===== config.mk =====
export PLATFORM = asap7
export DESIGN_NAME = msk_add_wtk_seq
export DESIGN_NICKNAME = d
export VERILOG_FILES = /design/src/rtl/msk_add_wtk_seq_pkg.sv /design/src/rtl/msk_wtk_sched.sv /design/src/rtl/msk_add_wtk_seq.sv
export SDC_FILE = /design/constraint.sdc
export NUM_CORES = 1
export LEC_CHECK = 0
export ABC_CLOCK_PERIOD_IN_PS = 540
export BUFFER_PORTS_ARGS = -buffer_cell BUFx3_ASAP7_75t_R
export CORE_ASPECT_RATIO = 0.6
export CORE_UTILIZATION = 33
export CORNER = TC
export DETAILED_ROUTE_END_ITERATION = 8
export GPL_TIMING_DRIVEN = 0
export PLACE_DENSITY = 0.57
export SLEW_MARGIN = 25
export SYNTH_ARGS = -nofsm -noshare
export SYNTH_HDL_FRONTEND = slang
export SYNTH_SLANG_ARGS = --single-unit

===== constraint.sdc =====
# times in ps, capacitances in fF
create_clock -name clk -period 540 [get_ports clk]
set_clock_uncertainty 15 [all_clocks]
set_input_delay 108 -clock clk [delete_from_list [all_inputs] [get_ports clk]]
set_output_delay 108 -clock clk [all_outputs]
set_load 0.5 [all_outputs]

===== src/rtl/msk_add_wtk_seq_pkg.sv =====
// Shared definitions for the masked add-tweakey sequencer: LFSR seed and step,
// plus the bit/share index helper for the interleaved sharing layout.
package msk_add_wtk_seq_pkg;

    localparam logic [3:0] LFSR_SEED = 4'b0001;

    function automatic logic [3:0] lfsr_step(input logic [3:0] w);
        return {w[2:0], w[3] ^ w[2]};
    endfunction

    // Bit b of share j lives at d*b+j in a sharing bundle.
    function automatic int unsigned share_idx(input int unsigned b, input int unsigned j,
                                              input int unsigned d);
        return d * b + j;
    endfunction

endpackage


===== src/rtl/msk_wtk_sched.sv =====
// Step schedule for the masked add-tweakey sequencer: step counter, round
// constant LFSR, public tweak register and odd/even control.
module msk_wtk_sched
    import msk_add_wtk_seq_pkg::*;
#(
    parameter int unsigned Nbits  = 128,
    parameter int unsigned NSTEPS = 12
) (
    input  logic             clk,
    input  logic             rst_n,
    input  logic             start,
    input  logic [Nbits-1:0] tweak_in,
    input  logic             advance,
    output logic             busy,
    output logic [5:0]       step_idx,
    output logic [3:0]       w,
    output logic             odd,
    output logic [Nbits-1:0] delta,
    output logic             last_step
);

    localparam int unsigned H = Nbits / 2;

    logic             busy_q, busy_d;
    logic [5:0]       step_q, step_d;
    logic [3:0]       w_q, w_d;
    logic [Nbits-1:0] delta_q, delta_d;

    assign busy      = busy_q;
    assign step_idx  = step_q;
    assign w         = w_q;
    assign delta     = delta_q;
    assign odd       = step_q[0];
    assign last_step = (step_q == 6'(NSTEPS - 1));

    always_comb begin
        busy_d  = busy_q;
        step_d  = step_q;
        w_d     = w_q;
        delta_d = delta_q;
        if (start) begin
            busy_d  = 1'b1;
            step_d  = '0;
            w_d     = LFSR_SEED;
            delta_d = tweak_in;
        end else if (advance) begin
            w_d = lfsr_step(w_q);
            // The tweak only evolves after it has been consumed on an odd step.
            if (odd) begin
                delta_d = {delta_q[H-1:0], delta_q[Nbits-1:H] ^ delta_q[H-1:0]};
            end
            if (last_step) begin
                step_d = '0;
                busy_d = 1'b0;
            end else begin
                step_d = step_q + 6'd1;
            end
        end
    end

    always_ff @(posedge clk or negedge rst_n) begin
        if (!rst_n) begin
            busy_q  <= 1'b0;
            step_q  <= '0;
            w_q     <= LFSR_SEED;
            delta_q <= '0;
        end else begin
            busy_q  <= busy_d;
            step_q  <= step_d;
            w_q     <= w_d;
            delta_q <= delta_d;
        end
    end

endmodule


===== src/rtl/msk_add_wtk_seq.sv =====
// Masked add-round-tweakey sequencer: one step per accepted input, registered
// output with valid/ready handshake and last-step marking.
module msk_add_wtk_seq
    import msk_add_wtk_seq_pkg::*;
#(
    parameter int unsigned Nbits  = 128,
    parameter int unsigned d      = 2,
    parameter int unsigned NSTEPS = 12
) (
    input  logic               clk,
    input  logic               rst_n,
    input  logic               start,
    input  logic [Nbits-1:0]   tweak_in,
    input  logic               in_valid,
    output logic               in_ready,
    input  logic [d*Nbits-1:0] sharing_bundle_in,
    input  logic [d*Nbits-1:0] sharing_K,
    output logic               out_valid,
    input  logic               out_ready,
    output logic [d*Nbits-1:0] sharing_bundle_out,
    output logic [5:0]         step_idx,
    output logic               busy,
    output logic               last_out
);

    localparam int unsigned R = Nbits / 4;

    logic               xfer;
    logic [3:0]         w;
    logic               odd;
    logic [Nbits-1:0]   delta;
    logic               last_step;
    logic [Nbits-1:0]   pub;
    logic [d*Nbits-1:0] res;

    logic               out_valid_q;
    logic               last_q;
    logic [d*Nbits-1:0] out_q;

    assign in_ready           = busy && (!out_valid_q || out_ready) && !start;
    assign xfer               = in_valid && in_ready;
    assign out_valid          = out_valid_q;
    assign last_out           = last_q;
    assign sharing_bundle_out = out_q;

    msk_wtk_sched #(
        .Nbits  (Nbits),
        .NSTEPS (NSTEPS)
    ) u_sched (
        .clk       (clk),
        .rst_n     (rst_n),
        .start     (start),
        .tweak_in  (tweak_in),
        .advance   (xfer),
        .busy      (busy),
        .step_idx  (step_idx),
        .w         (w),
        .odd       (odd),
        .delta     (delta),
        .last_step (last_step)
    );

    // Public part of this step's tweakey: tweak on odd steps plus the row constants.
    always_comb begin
        pub = odd ? delta : '0;
        for (int unsigned r = 0; r < 4; r++) begin
            pub[R*r] = pub[R*r] ^ w[r];
        end
    end

    // Public values enter share 0 only; key shares are added share-wise on odd steps.
    always_comb begin
        res = sharing_bundle_in;
        for (int unsigned b = 0; b < Nbits; b++) begin
            for (int unsigned j = 0; j < d; j++) begin
                if (j == 0) begin
                    res[share_idx(b, j, d)] = sharing_bundle_in[share_idx(b, j, d)] ^ pub[b]
                                            ^ (odd & sharing_K[share_idx(b, j, d)]);
                end else begin
                    res[share_idx(b, j, d)] = sharing_bundle_in[share_idx(b, j, d)]
                                            ^ (odd & sharing_K[share_idx(b, j, d)]);
                end
            end
        end
    end

    always_ff @(posedge clk or negedge rst_n) begin
        if (!rst_n) begin
            out_valid_q <= 1'b0;
            last_q      <= 1'b0;
            out_q       <= '0;
        end else if (xfer) begin
            out_valid_q <= 1'b1;
            last_q      <= last_step;
            out_q       <= res;
        end else if (out_valid_q && out_ready) begin
            out_valid_q <= 1'b0;
            last_q      <= 1'b0;
        end
    end

endmodule


===== asap7_excerpts/config.mk =====
# From asap7/config.mk (excerpt)
# The design's config.mk overrides what is set with ?=.
export DONT_USE_CELLS          = *x1p*_ASAP7* *xp*_ASAP7*
export DONT_USE_CELLS          += SDF* ICG*
export IO_PLACER_H             ?= M4
export IO_PLACER_V             ?= M5
export PLACE_DENSITY ?= 0.60
export MIN_ROUTING_LAYER       ?= M2
export MIN_CLK_ROUTING_LAYER   ?= M4
export MAX_ROUTING_LAYER       ?= M7

===== asap7_excerpts/tech.lef =====
# From asap7/lef/asap7_tech_1x_201209.lef (excerpt)
LAYER M1
  TYPE ROUTING ;
  DIRECTION VERTICAL ;
  PITCH 0.036 ;
  WIDTH 0.018 ;
END M1
LAYER M2
  TYPE ROUTING ;
  DIRECTION HORIZONTAL ;
  WIDTH 0.018 ;
  PITCH 0.045 0.036 ;
END M2
LAYER M3
  TYPE ROUTING ;
  DIRECTION VERTICAL ;
  PITCH 0.036 ;
  WIDTH 0.018 ;
END M3
LAYER M4
  TYPE ROUTING ;
  DIRECTION HORIZONTAL ;
  PITCH 0.048 ;
  WIDTH 0.024 ;
END M4
LAYER M5
  TYPE ROUTING ;
  DIRECTION VERTICAL ;
  PITCH 0.048 ;
  WIDTH 0.024 ;
END M5
LAYER M6
  TYPE ROUTING ;
  DIRECTION HORIZONTAL ;
  PITCH 0.064 ;
  WIDTH 0.032 ;
END M6
LAYER M7
  TYPE ROUTING ;
  DIRECTION VERTICAL ;
  PITCH 0.064 ;
  WIDTH 0.032 ;
  TYPE ROUTING ;
  DIRECTION VERTICAL ;
END M7
# From asap7/lef/asap7sc7p5t_28_R_1x_220121a.lef (excerpt)
SITE asap7sc7p5t
  CLASS CORE ;
  SIZE 0.054 BY 0.270 ;
END asap7sc7p5t

===== asap7_excerpts/setRC.tcl =====
# From asap7/setRC.tcl (excerpt)
# Resistance in kohm and capacitance in fF, per um of wire. Final timing uses extracted values instead.
set_layer_rc -layer M2 -resistance 4.62311E-02 -capacitance 1.84542E-01
set_layer_rc -layer M3 -resistance 3.63251E-02 -capacitance 1.53955E-01
set_layer_rc -layer M4 -resistance 2.03083E-02 -capacitance 1.89434E-01
set_layer_rc -layer M5 -resistance 1.93005E-02 -capacitance 1.71593E-01
set_layer_rc -layer M6 -resistance 1.18619E-02 -capacitance 1.76146E-01
set_layer_rc -layer M7 -resistance 1.25311E-02 -capacitance 1.47030E-01
set_wire_rc -signal -resistance 3.23151E-02 -capacitance 1.73323E-01
set_wire_rc -clock -resistance 5.13971E-02 -capacitance 1.44549E-01

===== asap7_excerpts/cells.lib =====
/* An excerpt, not the whole library; the values are those that the flow read. Cells: for some kinds
   of gate, the type with the most total area after synthesis of run 1. Some cells of the worst
   setup path after synthesis of run 1 are included. Some of that path's arcs have their delay
   table, in full. Units and nominal conditions, the same in each file, are given once. Other cells,
   attributes and tables are omitted. */
/* asap7/lib/NLDM/asap7sc7p5t_INVBUF_RVT_TT_nldm_220122.lib.gz */
library (asap7sc7p5t_INVBUF_RVT_TT_nldm_211120) {
  delay_model : table_lookup;
  capacitive_load_unit (1,ff);
  leakage_power_unit : "1pW";
  time_unit : "1ps";
  voltage_unit : "1V";
  nom_temperature : 25;
  nom_voltage : 0.7;
  operating_conditions (PVT_0P7V_25C) {
    process : 1;
    temperature : 25;
    voltage : 0.7;
  }
  lu_table_template (delay_template_7x7_x1) {
    variable_1 : input_net_transition;
    variable_2 : total_output_net_capacitance;
  }
  cell (BUFx3_ASAP7_75t_R) {
    area : 0.08748;
    pin (Y) {
      direction : output;
      function : "A";
      timing () {
        related_pin : "A";
        timing_sense : positive_unate;
        timing_type : combinational;
        cell_fall (delay_template_7x7_x1) {
          index_1 ("5, 10, 20, 40, 80, 160, 320");
          index_2 ("1.44, 2.88, 5.76, 11.52, 23.04, 46.08, 92.16");
          values ( \
            "16.6395, 18.8667, 22.6254, 29.2754, 41.9648, 67.0208, 116.975", \
            "18.3329, 20.5664, 24.3236, 30.9962, 43.6936, 68.7655, 118.733", \
            "22.0225, 24.2364, 27.9728, 34.4761, 47.1618, 72.2073, 122.171", \
            "28.2286, 30.5576, 34.4179, 41.1153, 53.6814, 78.6843, 128.637", \
            "36.802, 39.3076, 43.3931, 50.3196, 63.009, 88.0221, 137.98", \
            "48.5232, 51.374, 55.7983, 62.9923, 75.8811, 100.929, 150.946", \
            "64.3952, 67.6884, 72.6856, 80.5673, 93.6845, 118.575, 168.232" \
          );
        }
      }
    }
    pin (A) {
      direction : input;
      capacitance : 0.62959;
      rise_capacitance : 0.62959;
      fall_capacitance : 0.629566;
    }
  }
  cell (INVx1_ASAP7_75t_R) {
    area : 0.04374;
    leakage_power () {
      value : 51.1588;
    }
    pin (Y) {
      direction : output;
      function : "!A";
    }
    pin (A) {
      direction : input;
      capacitance : 0.619928;
      rise_capacitance : 0.619928;
      fall_capacitance : 0.619647;
    }
  }
}
/* asap7/lib/NLDM/asap7sc7p5t_OA_RVT_TT_nldm_211120.lib.gz */
library (asap7sc7p5t_OA_RVT_TT_nldm_211120) {
  cell (OA21x2_ASAP7_75t_R) {
    area : 0.10206;
    leakage_power () {
      value : 177.822;
    }
    pin (Y) {
      direction : output;
      function : "(A1 * B) + (A2 * B)";
    }
    pin (A1) {
      direction : input;
      capacitance : 0.554684;
      rise_capacitance : 0.547145;
      fall_capacitance : 0.554684;
    }
    pin (A2) {
      direction : input;
      capacitance : 0.584891;
      rise_capacitance : 0.583924;
      fall_capacitance : 0.584891;
    }
    pin (B) {
      direction : input;
      capacitance : 0.572654;
      rise_capacitance : 0.572654;
      fall_capacitance : 0.565111;
    }
  }
}
/* asap7/lib/NLDM/asap7sc7p5t_SEQ_RVT_TT_nldm_220123.lib */
library (asap7sc7p5t_SEQ_RVT_TT_nldm_220123) {
  cell (DFFASRHQNx1_ASAP7_75t_R) {
    area : 0.37908;
    leakage_power () {
      value : 288.555;
    }
    pin (QN) {
      direction : output;
      function : "IQN";
    }
    pin (CLK) {
      direction : input;
      capacitance : 0.462899;
      rise_capacitance : 0.462899;
      fall_capacitance : 0.461096;
    }
    pin (D) {
      direction : input;
      capacitance : 0.561679;
      rise_capacitance : 0.561679;
      fall_capacitance : 0.558755;
    }
    pin (RESETN) {
      direction : input;
      capacitance : 0.73979;
      rise_capacitance : 0.73979;
      fall_capacitance : 0.737324;
    }
    pin (SETN) {
      direction : input;
      capacitance : 1.07945;
      rise_capacitance : 1.07724;
      fall_capacitance : 1.07945;
    }
    ff (IQN,IQNN) {
      clear : "!SETN";
      clocked_on : "CLK";
      next_state : "!D";
      preset : "!RESETN";
    }
  }
}
/* asap7/lib/NLDM/asap7sc7p5t_SIMPLE_RVT_TT_nldm_211120.lib.gz */
library (asap7sc7p5t_SIMPLE_RVT_TT_nldm_211120) {
  lu_table_template (delay_template_7x7_x1) {
    variable_1 : input_net_transition;
    variable_2 : total_output_net_capacitance;
  }
  cell (NAND2x1_ASAP7_75t_R) {
    area : 0.08748;
    leakage_power () {
      value : 91.2355;
    }
    pin (Y) {
      direction : output;
      function : "(!A) + (!B)";
      timing () {
        related_pin : "B";
        timing_sense : negative_unate;
        timing_type : combinational;
        cell_rise (delay_template_7x7_x1) {
          index_1 ("5, 10, 20, 40, 80, 160, 320");
          index_2 ("0.72, 1.44, 2.88, 5.76, 11.52, 23.04, 46.08");
          values ( \
            "8.419, 11.4826, 17.3441, 28.825, 51.5979, 97.0323, 187.847", \
            "10.162, 13.1686, 19.0423, 30.5922, 53.3917, 98.8044, 189.635", \
            "13.3084, 16.7799, 22.6515, 34.1504, 57.0868, 102.469, 193.251", \
            "17.7759, 22.5123, 29.8862, 41.8162, 64.6018, 110.272, 200.694", \
            "24.1527, 30.6965, 40.686, 55.8825, 79.3889, 124.63, 215.237", \
            "33.4962, 42.2914, 56.0224, 77.1194, 108.249, 155.287, 246.146", \
            "47.5216, 58.9688, 78.0247, 106.629, 149.89, 212.137, 307.112" \
          );
        }
      }
    }
    pin (A) {
      direction : input;
      capacitance : 0.990183;
      rise_capacitance : 0.990183;
      fall_capacitance : 0.953971;
    }
    pin (B) {
      direction : input;
      capacitance : 0.990331;
      rise_capacitance : 0.988843;
      fall_capacitance : 0.990331;
    }
  }
  cell (XNOR2x2_ASAP7_75t_R) {
    area : 0.16038;
    leakage_power () {
      value : 236.537;
    }
    pin (Y) {
      direction : output;
      function : "(A * B) + (!A * !B)";
    }
    pin (A) {
      direction : input;
      capacitance : 0.972655;
      rise_capacitance : 0.968393;
      fall_capacitance : 0.972655;
    }
    pin (B) {
      direction : input;
      capacitance : 0.940348;
      rise_capacitance : 0.940348;
      fall_capacitance : 0.83577;
    }
  }
}

The excerpt's cells in the synthesized netlist of run 1
{"lib_cell": "DFFASRHQNx1", "count": 397, "area_um2": 150.495}
{"lib_cell": "XNOR2x2", "count": 387, "area_um2": 62.067}
{"lib_cell": "NAND2x1", "count": 561, "area_um2": 49.076}
{"lib_cell": "OA21x2", "count": 256, "area_um2": 26.127}
{"lib_cell": "INVx1", "count": 351, "area_um2": 15.353}
{"lib_cell": "BUFx3", "count": 17, "area_um2": 1.487}
{"lib_cell": "other types (21)", "count": 540, "area_um2": 52.124}
{"lib_cell": "total", "count": 2509, "area_um2": 356.729}

Slew, load and delay along the worst setup path after synthesis of run 1
Ideal clock, no wire load.
{"block": "synth_path_start", "path_type": "input-to-reg", "port_arrival_ps": 108.0}
{"lib_cell": "BUFx6f", "pins": "A -> Y", "edge_in_out": "fall -> fall", "input_slew_ps": 0.0, "fanout": 10, "output_load_fF": 5.89, "cell_delay_ps": 16.4, "t_out_ps": 124.4}
{"lib_cell": "OR2x2", "pins": "B -> Y", "edge_in_out": "fall -> fall", "input_slew_ps": 11.4, "fanout": 3, "output_load_fF": 1.59, "cell_delay_ps": 24.9, "t_out_ps": 149.3}
{"lib_cell": "OR3x1", "pins": "C -> Y", "edge_in_out": "fall -> fall", "input_slew_ps": 12.1, "fanout": 1, "output_load_fF": 0.63, "cell_delay_ps": 29.1, "t_out_ps": 178.3}
{"lib_cell": "BUFx3", "pins": "A -> Y", "edge_in_out": "fall -> fall", "input_slew_ps": 11.5, "fanout": 5, "output_load_fF": 2.77, "cell_delay_ps": 20.9, "t_out_ps": 199.3}
{"lib_cell": "BUFx2", "pins": "A -> Y", "edge_in_out": "fall -> fall", "input_slew_ps": 11.1, "fanout": 10, "output_load_fF": 5.34, "cell_delay_ps": 28.1, "t_out_ps": 227.4}
{"lib_cell": "BUFx2", "pins": "A -> Y", "edge_in_out": "fall -> fall", "input_slew_ps": 22.3, "fanout": 10, "output_load_fF": 9.90, "cell_delay_ps": 39.8, "t_out_ps": 267.2}
{"lib_cell": "NAND2x1", "pins": "B -> Y", "edge_in_out": "fall -> rise", "input_slew_ps": 37.3, "fanout": 1, "output_load_fF": 0.57, "cell_delay_ps": 16.2, "t_out_ps": 283.4}
{"lib_cell": "OA21x2", "pins": "B -> Y", "edge_in_out": "rise -> rise", "input_slew_ps": 17.1, "fanout": 1, "output_load_fF": 0.56, "cell_delay_ps": 22.3, "t_out_ps": 305.7}
{"block": "synth_path_end", "t_arrival_ps": 305.7, "required_time_ps": 506.2, "setup_slack_ps": 200.4}

==> results of run 1 <==
==> cells in the final DEF, fill, tap and decap left out, types with 25 or more instances in the layout <==
master / n
TIEHIx1: 397
BUFx3: 925
AND2x2: 30
BUFx2: 137
AO21x1: 67
AO32x1: 40
OA21x2: 256
XNOR2x2: 387
DFFASRHQNx1: 397
NOR2x1: 25
OR3x1: 66
INVx1: 351
NAND2x1: 561
OA211x2: 70
==> area by class of cell <==
cell class	count	area, µm²
inverters	352	15.41
tie cells	397	17.36
flip-flops and latches	397	150.5
fillers	5798	603.6
well taps	236	6.882
plain buffers	152	11.40
clock inverters	5	0.3791
multi-input cells	1607	179.4
clock buffers	33	8.602
repair buffers	916	82.36
==> how the worst min path moves through the flow <==
stage | cells past startpoint | start | slack (ps) | to
2_1_floorplan | 1 | u_sched.delta[101] | 53 | u_sched.delta[101]
3_3_place_gp | 2 | sharing_bundle_out[69] | 55 | sharing_bundle_out[69]
3_5_place_dp | 2 | sharing_bundle_out[228] | 55 | sharing_bundle_out[228]
4_1_cts | 2 | rst_n | 3 | sharing_bundle_out[177]
5_1_grt | 2 | rst_n | 0.1 | sharing_bundle_out[183]
6_report | 2 | rst_n | 8 | sharing_bundle_out[177]
==> synth_stat cells, drive strengths merged, types with 2 or more instances <==
master | number | share of area
OA21 | 256 | 0.073
OR2 | 2 | 0.00049
OAI21 | 24 | 0.0078
AO21 | 67 | 0.016
OR3 | 66 | 0.016
AND3 | 5 | 0.0012
XNOR2 | 387 | 0.17
AND5 | 20 | 0.0065
NOR2 | 25 | 0.0061
AOI21 | 21 | 0.0069
XOR2 | 4 | 0.0018
DFFASRHQN | 397 | 0.42
AND2 | 30 | 0.0074
OR4 | 5 | 0.0014
AO32 | 40 | 0.013
NAND2 | 561 | 0.14
INV | 352 | 0.043
OA211 | 70 | 0.023
BUF | 152 | 0.032
AO221 | 21 | 0.0086
==> kinds of logic after synthesis <==
logic type      share of synthesized area
simple gates                       0.1775
xor+xnor                           0.1758
flops                              0.4219
compound gates                     0.1495
other cells                     0.0001226
buf+inv                           0.07516
==> layer usage <==
metal  track usage  share of wire  vias up
M7               0              0        -
M6       0.0002536        0.00023        2
M5         0.08454           0.12       12
M4         0.06167           0.13      797
M3          0.1978           0.37     2248
M2          0.2875           0.37    15720
M1               -              -    10150
==> sequential cells by signal (all words and copies together), names as in the netlist <==
register,cells
last_out,1
u_sched.w,4
u_sched.step_idx,6
u_sched.delta,128
sharing_bundle_out,256
out_valid,1
u_sched.busy,1
==> per-stage QoR <==
step | cell area [µm²] | setup TNS [ps]
3_3_place_gp | 460.5 | -43486
2_1_floorplan | 374.1 | 0
5_1_grt | 472.3 | 0
4_1_cts | 471.8 | 0
6_report | 472.3 | 0
3_5_place_dp | 462.8 | 0
==> power by group <==
part | switching, mW | internal, mW | leakage [nW]
Combinational | 0.367 | 0.569 | 266
Clock | 0.323 | 0.336 | 13.7
Sequential | 0.130 | 0.941 | 74.1
Total | 0.821 | 1.85 | 354
==> results.sh, run 1 <==
export IMPL_hp_class="in -> async"
export IMPL_grt_overflow=0
export IMPL_synth_seq_cells=397
export IMPL_crit_end="step_idx[0]"
export IMPL_grt_max_degree=78
export IMPL_wl_m2_um=4932
export IMPL_diodes=0
export IMPL_setup_worst_path_end_class="output pin"
export IMPL_core_um2=1076
export IMPL_avgSynthCellArea_um2=0.1422
export IMPL_initial_core_util=0.3316
export IMPL_ioPinCount=911
export IMPL_ys_seq_area_frac=0.4219
export IMPL_drv_cap=0
export IMPL_m3_length_um=4932
export IMPL_rr_endpoint="sharing_bundle_out[139]"
export IMPL_cp_arrival_ps=362
export IMPL_clock_latency_ps=99
export IMPL_wl_per_cell_um=3.218
export IMPL_drive_gt1_frac=0.4810
export IMPL_drc=0
export IMPL_dieHeight_um=27.47
export IMPL_cts_tree="done"
export IMPL_cts_buffers=23
export IMPL_crit_cells=6
export IMPL_path_cells="BUFx2, INVx2, BUFx2, BUFx2, BUFx2, BUFx3"
export IMPL_finalPower_mw=2.668
export IMPL_area_growth_pct=32.39
export IMPL_maxSlewHeadroom=0.2661
export IMPL_r2r_start="u_sched.busy"
export IMPL_stdcell_count=4095
export IMPL_crit_family="buffers and inverters"
export IMPL_postCtsHoldBufs=1
export IMPL_total_leakage_power_nw=353.6
export IMPL_drtPass1Iterations=4
export IMPL_cpPeakStageDelay_ps=58
export IMPL_startpoint_type="flip-flop"
export IMPL_first_iter_violations=495
export IMPL_ff2ff_setup_slack_ps=182
export IMPL_dieArea_um2=1221
export IMPL_max_freq_mhz=2064
export IMPL_worstRegToRegCells=7
export IMPL_ir_worst_vdd_v=0.002292
export IMPL_grt_pass1_wl_um=17950
export IMPL_synth_main_ff_cell="DFFASRHQNx1"
export IMPL_hold_viol=0
export IMPL_cp_required_ps=417
export IMPL_dp_cells=4055
export IMPL_cts_htree_levels=1
export IMPL_dp_worst_setup_slack_ps=135.9
export IMPL_path_buf_inv=6
export IMPL_clk_pin_slew_worst_paths_ps=18
export IMPL_setup_ws_ps=55.41
export IMPL_whs_ps=7.721
export IMPL_postRouteAntennaNets=0
export IMPL_critPathSlowestCell="DFFASRHQNx1"
export IMPL_cts_resized=0
export IMPL_finalSetupViolCount=0
export IMPL_synth_cell_types=27
export IMPL_clock_root_buffer="BUFx8"
export IMPL_critPathMaxFanout=10
export IMPL_hpwl_um=10620
export IMPL_cp_startpoint="u_sched.step_idx[0]"
export IMPL_routed_wl_um=13180
export IMPL_synth_cells=2509
export IMPL_m4_length_um=1727
export IMPL_yosys_warnings=1
export IMPL_outcome="finished, final reports clean"
export IMPL_vias_per_cell=7.064
export IMPL_rsz0062_at_grt="false"
export IMPL_gp_congestion=0.5840
export IMPL_async_flop_share=1.000
export IMPL_drv_slew=0
export IMPL_dr_total_vias=28930
export IMPL_post_route_period_util=0.8974
export IMPL_syn_area_um2=356.7
export IMPL_rows=94
export IMPL_fin_util=0.4390
export IMPL_grtUsageTotal=0.1253
export IMPL_clockBufferDepth=3
export IMPL_die_w_um=44.45
export IMPL_power_density_nw_per_um2=5648
export IMPL_grt_pass1_vias=25720
export IMPL_max_slew_worst_pin_slew_ps=234.8
export IMPL_portBuffers=909
export IMPL_final_nets=4491
export IMPL_postCtsSetupBuffers=0
export IMPL_clock_sinks=397
export IMPL_fin_crit_ps=484.6
export IMPL_critPathKind="reg -> out"
export IMPL_crit_top_cell="BUFx2"
Note: power is estimated with default switching activity, not from simulation.
==> inputs of run 2 (changes only) <==
--- a/config.mk
+++ b/config.mk
@@ -16,4 +16,6 @@
 export SLEW_MARGIN = 25
 export SYNTH_ARGS = -nofsm -noshare
 export SYNTH_HDL_FRONTEND = slang
+export SYNTH_HIERARCHICAL = 1
+export SYNTH_MINIMUM_KEEP_SIZE = 0
 export SYNTH_SLANG_ARGS = --single-unit
==> run 2 against run 1 <==
Effect of this change:
- register-to-register slack worse by 84 ps
- combinational power is 2% higher
- global-route usage is 0.24 points lower
- design area is 3.0% higher
- worst hold slack better by 10 ps
- critical path depth is 6 higher
- maximum frequency is 9.6% higher
- critical endpoint is now u_sched/delta[101]
- first-iteration DRC count is 10% lower
- largest power group unchanged
- sequential share of layout area is 0.94 points lower
- die area is 2.9% higher
==> results.sh, run 2 <==
export IMPL_yosys_warnings=33
export IMPL_synth_top_cell_area_share=0.4092
export IMPL_final_nets=4596
export IMPL_hpwl_um=11050
export IMPL_m2_usage=0.2729
export IMPL_first_iter_violations=444
export IMPL_grt_max_degree=88
export IMPL_maxSlewHeadroom=0.1973
export IMPL_drc=0
export IMPL_synth_cells=2614
export IMPL_drv_slew=0
export IMPL_drtPass1Iterations=4
export IMPL_multi_input_area_um2=182.4
export IMPL_routed_wl_um=13350
export IMPL_cp_arrival_ps=500
export IMPL_fin_crit_ps=442.3
export IMPL_seqPwrFrac=0.368
export IMPL_final_common_cell="BUFx3"
export IMPL_cts_resized=0
export IMPL_clkPwrFrac=0.289
export IMPL_grt_pass1_wl_um=18180
export IMPL_ys_seq_area_frac=0.4092
export IMPL_mostFrequentLayoutCells="BUFx3 (940), INVx1 (402), DFFASRHQNx1 (397), TIEHIx1 (397), AOI21x1 (258)"
export IMPL_rows=95
export IMPL_core_um2=1104
export IMPL_max_slew_worst_pin_slew_ps=256.9
export IMPL_drive_gt1_frac=0.4666
export IMPL_yosysMostFrequentCell="INVx1"
export IMPL_synth_commonest_cells="INVx1 (402), DFFASRHQNx1 (397), AOI21x1 (258)"
export IMPL_avgSynthCellArea_um2=0.1407
export IMPL_cts_htree_levels=1
export IMPL_power_density_nw_per_um2=5714
export IMPL_portBuffers=910
export IMPL_fin_util=0.4408
export IMPL_initial_core_util=0.3332
export IMPL_whs_ps=18.10
export IMPL_hp_class="in -> async"
export IMPL_ir_worst_vdd_v=0.003295
export IMPL_synth_seq_cells=397
export IMPL_grt_pass1_vias=26950
export IMPL_synth_cell_types=25
export IMPL_cp_required_ps=598
export IMPL_critPathSlowestCell="DFFASRHQNx1"
export IMPL_largest_reg_flops=256
export IMPL_dieHeight_um=27.86
export IMPL_crit_top_cell="BUFx6f"
export IMPL_async_flop_share=1.000
export IMPL_ff2ff_setup_slack_ps=98
export IMPL_path_cells="NOR2x1, OR4x1, BUFx6f, INVx4, BUFx12f, BUFx12f, BUFx6f, NAND2x1, BUFx6f, BUFx3, OA211x2, AO21x2"
export IMPL_final_area_um2=486.6
export IMPL_stdcell_count=4205
export IMPL_grtUsageTotal=0.1229
export IMPL_postCtsSetupBuffers=0
export IMPL_drv_cap=0
export IMPL_max_freq_mhz=2261
export IMPL_total_leakage_power_nw=383.2
export IMPL_busiest_layer="M2"
export IMPL_internal_power_mw=1.940
export IMPL_crit_family="buffers and inverters"
export IMPL_wl_per_cell_um=3.176
export IMPL_ioPinCount=911
export IMPL_fill_cells=5903
export IMPL_rsz0062_at_grt="false"
export IMPL_critPathKind="reg -> reg"
export IMPL_vias_per_cell=7.113
export IMPL_startpoint_type="flip-flop"
export IMPL_p_comb_frac=0.343
export IMPL_synth_main_ff_cell="DFFASRHQNx1"
export IMPL_clk_pin_slew_worst_paths_ps=17
export IMPL_synth_top_cells_by_area="DFFASRHQNx1 (41%), AOI21x1 (8.2%), OA21x2 (7.0%)"
export IMPL_cts_tree="done"
export IMPL_die_w_um=45.10
export IMPL_cts_buffers=23
export IMPL_clock_sinks=397
export IMPL_critPathMaxFanout=10
export IMPL_postCtsHoldBufs=1
export IMPL_diodes=0
export IMPL_grt_overflow=0
export IMPL_dieArea_um2=1256
export IMPL_setup_worst_path_end_class="flip-flop"
export IMPL_dp_cells=4162
export IMPL_sw_frac_of_total=0.3020
export IMPL_syn_area_um2=367.8
export IMPL_clock_root_buffer="BUFx16f"
export IMPL_p_sw_mw=0.8396
export IMPL_clock_latency_ps=85
export IMPL_synth_top_cell_by_area="DFFASRHQNx1"
export IMPL_path_buf_inv=7
export IMPL_hold_viol=0
export IMPL_clockBufferDepth=3
export IMPL_m4_usage=0.06229
export IMPL_dr_total_vias=29910
export IMPL_outcome="finished, final reports clean"
export IMPL_seqCellArea_um2=150.5
export IMPL_postRouteAntennaNets=0
export IMPL_gp_congestion=0.5958
export IMPL_post_route_period_util=0.8191
export IMPL_cpPeakStageDelay_ps=71
export IMPL_grt_use_m3=0.1907
export IMPL_area_growth_pct=32.30
export IMPL_finalSetupViolCount=0
export IMPL_placed_area_um2=474.0
run 2: cell types whose count changed in the layout (fill, tap and decap cells not counted), sizes merged, moves of 124 or more:
cell,delta
AOI21,+237
XNOR2,-187
AO21,+135
NAND2,-304
AND3,+190
XOR2,+124
run 2: logic make-up after synthesis:
family / share of synthesized area
other: 0.0002378
flip-flops: 0.4092
AND/OR/NAND/NOR: 0.1280
XOR/XNOR: 0.1449
buffers and inverters: 0.09458
AO/OA/AOI/OAI: 0.2232
run 2: cell type report:
class	instances	share of cell area
tie	397	0.03569
inverter	404	0.03650
multi-input combinational	1645	0.3749
timing repair buffer	917	0.1694
tap	238	0.01426
sequential	397	0.3093
clock inverter	6	0.001498
clock buffer	35	0.02340
buffer	166	0.03500
run 2: power by group through the flow:
stage	Clock, mW	Combinational [mW]	Sequential, mW
after global placement	0	0.949	1.05
final	0.803	0.954	1.02
after CTS	0.810	0.960	1.02
after global routing	0.834	1.00	1.03
after floorplan	0	0.554	1.03
after detailed placement	0	0.957	1.04
run 2: metrics by stage:
step / worst slack (ps) / total power [mW] / setup TNS, ps
final: 97.71 / 2.780 / 0
after global routing: 81.93 / 2.867 / 0
after CTS: 99.52 / 2.794 / 0
after detailed placement: 56.70 / 1.997 / 0
after global placement: -284.4 / 1.996 / -40160
after floorplan: 142.3 / 1.580 / 0
run 2: final timing paths:
path	end	from	cells past startpoint
max	u_sched/delta[101]	out_valid	12
min	sharing_bundle_out[52]	rst_n	2
max reg2reg	u_sched/delta[101]	out_valid	12
min reg2reg	sharing_bundle_out[193]	sharing_bundle_out[193]	1
max in group asynchronous	sharing_bundle_out[20]	rst_n	4
min in group clk	u_sched/delta[97]	tweak_in[97]	2
run 2: metal layers:
metal,wire length (µm),up-vias,share of wire
M7,9,-,0.00067
M6,4,4,0.00030
M5,1939,12,0.15
M4,1657,906,0.12
M3,4873,2138,0.36
M2,4869,16310,0.36
M1,-,10540,-
==> inputs of run 3 (changes only) <==
--- a/config.mk
+++ b/config.mk
@@ -5,14 +5,15 @@
 export SDC_FILE = /design/constraint.sdc
 export NUM_CORES = 1
 export LEC_CHECK = 0
-export ABC_CLOCK_PERIOD_IN_PS = 540
+export ABC_AREA = 1
+export ABC_CLOCK_PERIOD_IN_PS = 401
 export BUFFER_PORTS_ARGS = -buffer_cell BUFx3_ASAP7_75t_R
 export CORE_ASPECT_RATIO = 0.6
 export CORE_UTILIZATION = 33
 export CORNER = TC
 export DETAILED_ROUTE_END_ITERATION = 8
 export GPL_TIMING_DRIVEN = 0
-export PLACE_DENSITY = 0.57
+export PLACE_DENSITY = 0.58
 export SLEW_MARGIN = 25
 export SYNTH_ARGS = -nofsm -noshare
 export SYNTH_HDL_FRONTEND = slang
==> constraint.sdc (replaced) <==
# times in ps, capacitances in fF
create_clock -name clk -period 401 [get_ports clk]
set_clock_uncertainty 15 [all_clocks]
set_input_delay 80.2 -clock clk [delete_from_list [all_inputs] [get_ports clk]]
set_output_delay 80.2 -clock clk [all_outputs]
set_load 0.5 [all_outputs]
==> run 3 against run 2 <==
Effect of this change:
- sequential share of layout area is 1.7 points lower
- worst hold slack worse by 9.7 ps
- flip-flop and latch count stayed put
- area after synthesis is 4.4% higher
- highest routed layer is now M5
==> results.sh, run 3 <==
export IMPL_synth_top_cell_area_share=0.3921
export IMPL_core_um2=1151
export IMPL_async_flop_share=1.000
export IMPL_die_w_um=46.03
export IMPL_clock_sinks=397
export IMPL_drv_cap=0
export IMPL_total_leakage_power_nw=375.6
export IMPL_outcome="finished, final reports clean"
export IMPL_sw_frac_of_total=0.3320
export IMPL_postRouteAntennaNets=0
export IMPL_max_slew_worst_pin_slew_ps=244.2
export IMPL_cts_htree_levels=1
export IMPL_cp_required_ps=451
export IMPL_area_growth_pct=33.99
export IMPL_clock_latency_ps=88
export IMPL_power_density_nw_per_um2=7641
export IMPL_largest_reg_flops=256
export IMPL_ys_seq_area_frac=0.3921
export IMPL_synth_main_ff_cell="DFFASRHQNx1"
export IMPL_critPathMaxFanout=24
export IMPL_dr_total_vias=31220
export IMPL_fin_util=0.4467
export IMPL_synth_top_cell_by_area="DFFASRHQNx1"
export IMPL_dieHeight_um=28.42
export IMPL_yosysMostFrequentCell="INVx1"
export IMPL_grt_pass1_vias=28420
export IMPL_hpwl_um=11650
export IMPL_synth_top_cells_by_area="DFFASRHQNx1 (39%), OAI21x1 (12%), XNOR2x2 (11%)"
export IMPL_vias_per_cell=6.911
export IMPL_synth_cell_types=27
export IMPL_clk_pin_slew_worst_paths_ps=17
export IMPL_p_comb_frac=0.370
export IMPL_rows=97
export IMPL_syn_area_um2=383.8
export IMPL_synth_seq_cells=397
export IMPL_clock_root_buffer="BUFx16f"
export IMPL_post_route_period_util=0.9815
export IMPL_maxSlewHeadroom=0.2367
export IMPL_cts_tree="done"
export IMPL_grt_max_degree=89
export IMPL_rsz0062_at_grt="true"
export IMPL_initial_core_util=0.3334
export IMPL_clkPwrFrac=0.280
export IMPL_yosys_warnings=33
export IMPL_routed_wl_um=13890
export IMPL_internal_power_mw=2.624
export IMPL_synth_commonest_cells="INVx1 (399), DFFASRHQNx1 (397), NAND2x1 (393)"
export IMPL_hold_viol=0
export IMPL_setup_worst_path_end_class="flip-flop"
export IMPL_ioPinCount=911
export IMPL_critPathKind="reg -> reg"
export IMPL_dieArea_um2=1308
export IMPL_p_sw_mw=1.305
export IMPL_gp_congestion=0.6086
export IMPL_hp_class="in -> reg"
export IMPL_fin_crit_ps=393.6
export IMPL_first_iter_violations=432
export IMPL_avgSynthCellArea_um2=0.1384
export IMPL_mostFrequentLayoutCells="BUFx3 (960), INVx1 (398), DFFASRHQNx1 (397), TIEHIx1 (397), NAND2x1 (393)"
export IMPL_cts_buffers=23
export IMPL_clockBufferDepth=3
export IMPL_drc=0
export IMPL_portBuffers=910
export IMPL_ir_worst_vdd_v=0.003818
export IMPL_max_freq_mhz=2541
export IMPL_seqPwrFrac=0.349
export IMPL_drive_gt1_frac=0.3879
export IMPL_finalSetupViolCount=0
export IMPL_finalPower_mw=3.929
export IMPL_cp_arrival_ps=444
export IMPL_wl_per_cell_um=3.075
export IMPL_startpoint_type="flip-flop"
export IMPL_final_nets=4904
export IMPL_drv_slew=0
export IMPL_diodes=0
export IMPL_synth_cells=2774
export IMPL_drtPass1Iterations=4
export IMPL_final_common_cell="BUFx3"
export IMPL_grt_pass1_wl_um=19080
export IMPL_grtUsageTotal=0.1242
export IMPL_grt_overflow=0
-- run 3: critical path, stage by stage, from the launching register on --
cell         delay (ps)
DFFASRHQNx1          65
INVx1                19
INVx1                12
NOR2x1               27
AND3x4               38
BUFx10               29
INVx4                15
NOR2x2               22
BUFx6f               32
BUFx4f               31
AOI211x1             26
NOR3x1               18
-- run 3: layer usage --
metal,GRT usage,vias to the layer above,routed length [µm]
M6,0,0,0
M5,0.07703,0,1634
M2,0.2952,16840,5381
M3,0.2030,2237,5331
M1,-,11220,-
M7,0,-,0
M4,0.04784,924,1542
-- run 3: repair_timing --
action | in CTS | in global routing
gates resized for setup | 8 | 22
hold buffers | 143 | 0
setup buffers | 6 | 3
gates cloned | 0 | 0
endpoints found under the setup margin | 132 | 132
pin swaps | 1 | 1
endpoints found under the hold margin | 221 | 0
-- run 3: kinds of logic after synthesis --
| group | count (synthesis) | synth area share |
|---|---|---|
| XOR/XNOR | 266 | 0.1112 |
| buffers and inverters | 551 | 0.07848 |
| other | 2 | 0.0002279 |
| AND/OR/NAND/NOR | 984 | 0.2401 |
| AO/OA/AOI/OAI | 574 | 0.1779 |
| flip-flops | 397 | 0.3921 |
-- run 3: final timing paths --
| path | slack (ps) | end | cells after the start | start |
|---|---|---|---|---|
| worst max-delay path | 7 | u_sched/delta[63] | 11 | u_sched/busy |
| worst min-delay path | 8 | u_sched/delta[10] | 3 | tweak_in[10] |
| worst max register to register | 7 | u_sched/delta[63] | 11 | u_sched/busy |
| worst min register to register | 41 | sharing_bundle_out[163] | 1 | sharing_bundle_out[163] |
| max in group asynchronous | 84 | u_sched/w[0] | 5 | rst_n |
| min in group asynchronous | 18 | sharing_bundle_out[155] | 3 | rst_n |
-- run 3: final cells by class --
| type | count | area, µm² |
|---|---|---|
| Multi-Input combinational cell | 1824 | 203.2 |
| Buffer | 147 | 13.06 |
| Tap cell | 243 | 7.086 |
| Inverter | 402 | 17.70 |
| Sequential cell | 397 | 150.5 |
| Clock inverter | 5 | 0.4811 |
| Timing Repair Buffer | 1067 | 93.20 |
| Clock buffer | 35 | 11.66 |
| Fill cell | 6143 | 636.9 |
| Tie cell | 397 | 17.36 |
-- run 3: through the flow --
stage	hold slack (ps)	instances	area (µm²)	setup WS, ps	TNS (ps)
after floorplan	38.53	3169	401.1	12.77	0
after global routing	2.183	4517	514.3	-2.792	-19.66
after global placement	41.12	4322	487.8	-448.4	-100780
after detailed placement	41.50	4326	489.7	-112.8	-13399
after CTS	0.1140	4514	512.9	1.393	0
final	8.351	4517	514.3	7.428	0
-- run 3: power groups by stage --
stage	sequential [mW]	clock (mW)	combinational [mW]
2_1_floorplan	1.38	0	0.801
3_3_place_gp	1.40	0	1.42
3_5_place_dp	1.40	0	1.43
4_1_cts	1.37	1.11	1.46
5_1_grt	1.38	1.14	1.53
6_report	1.37	1.10	1.45
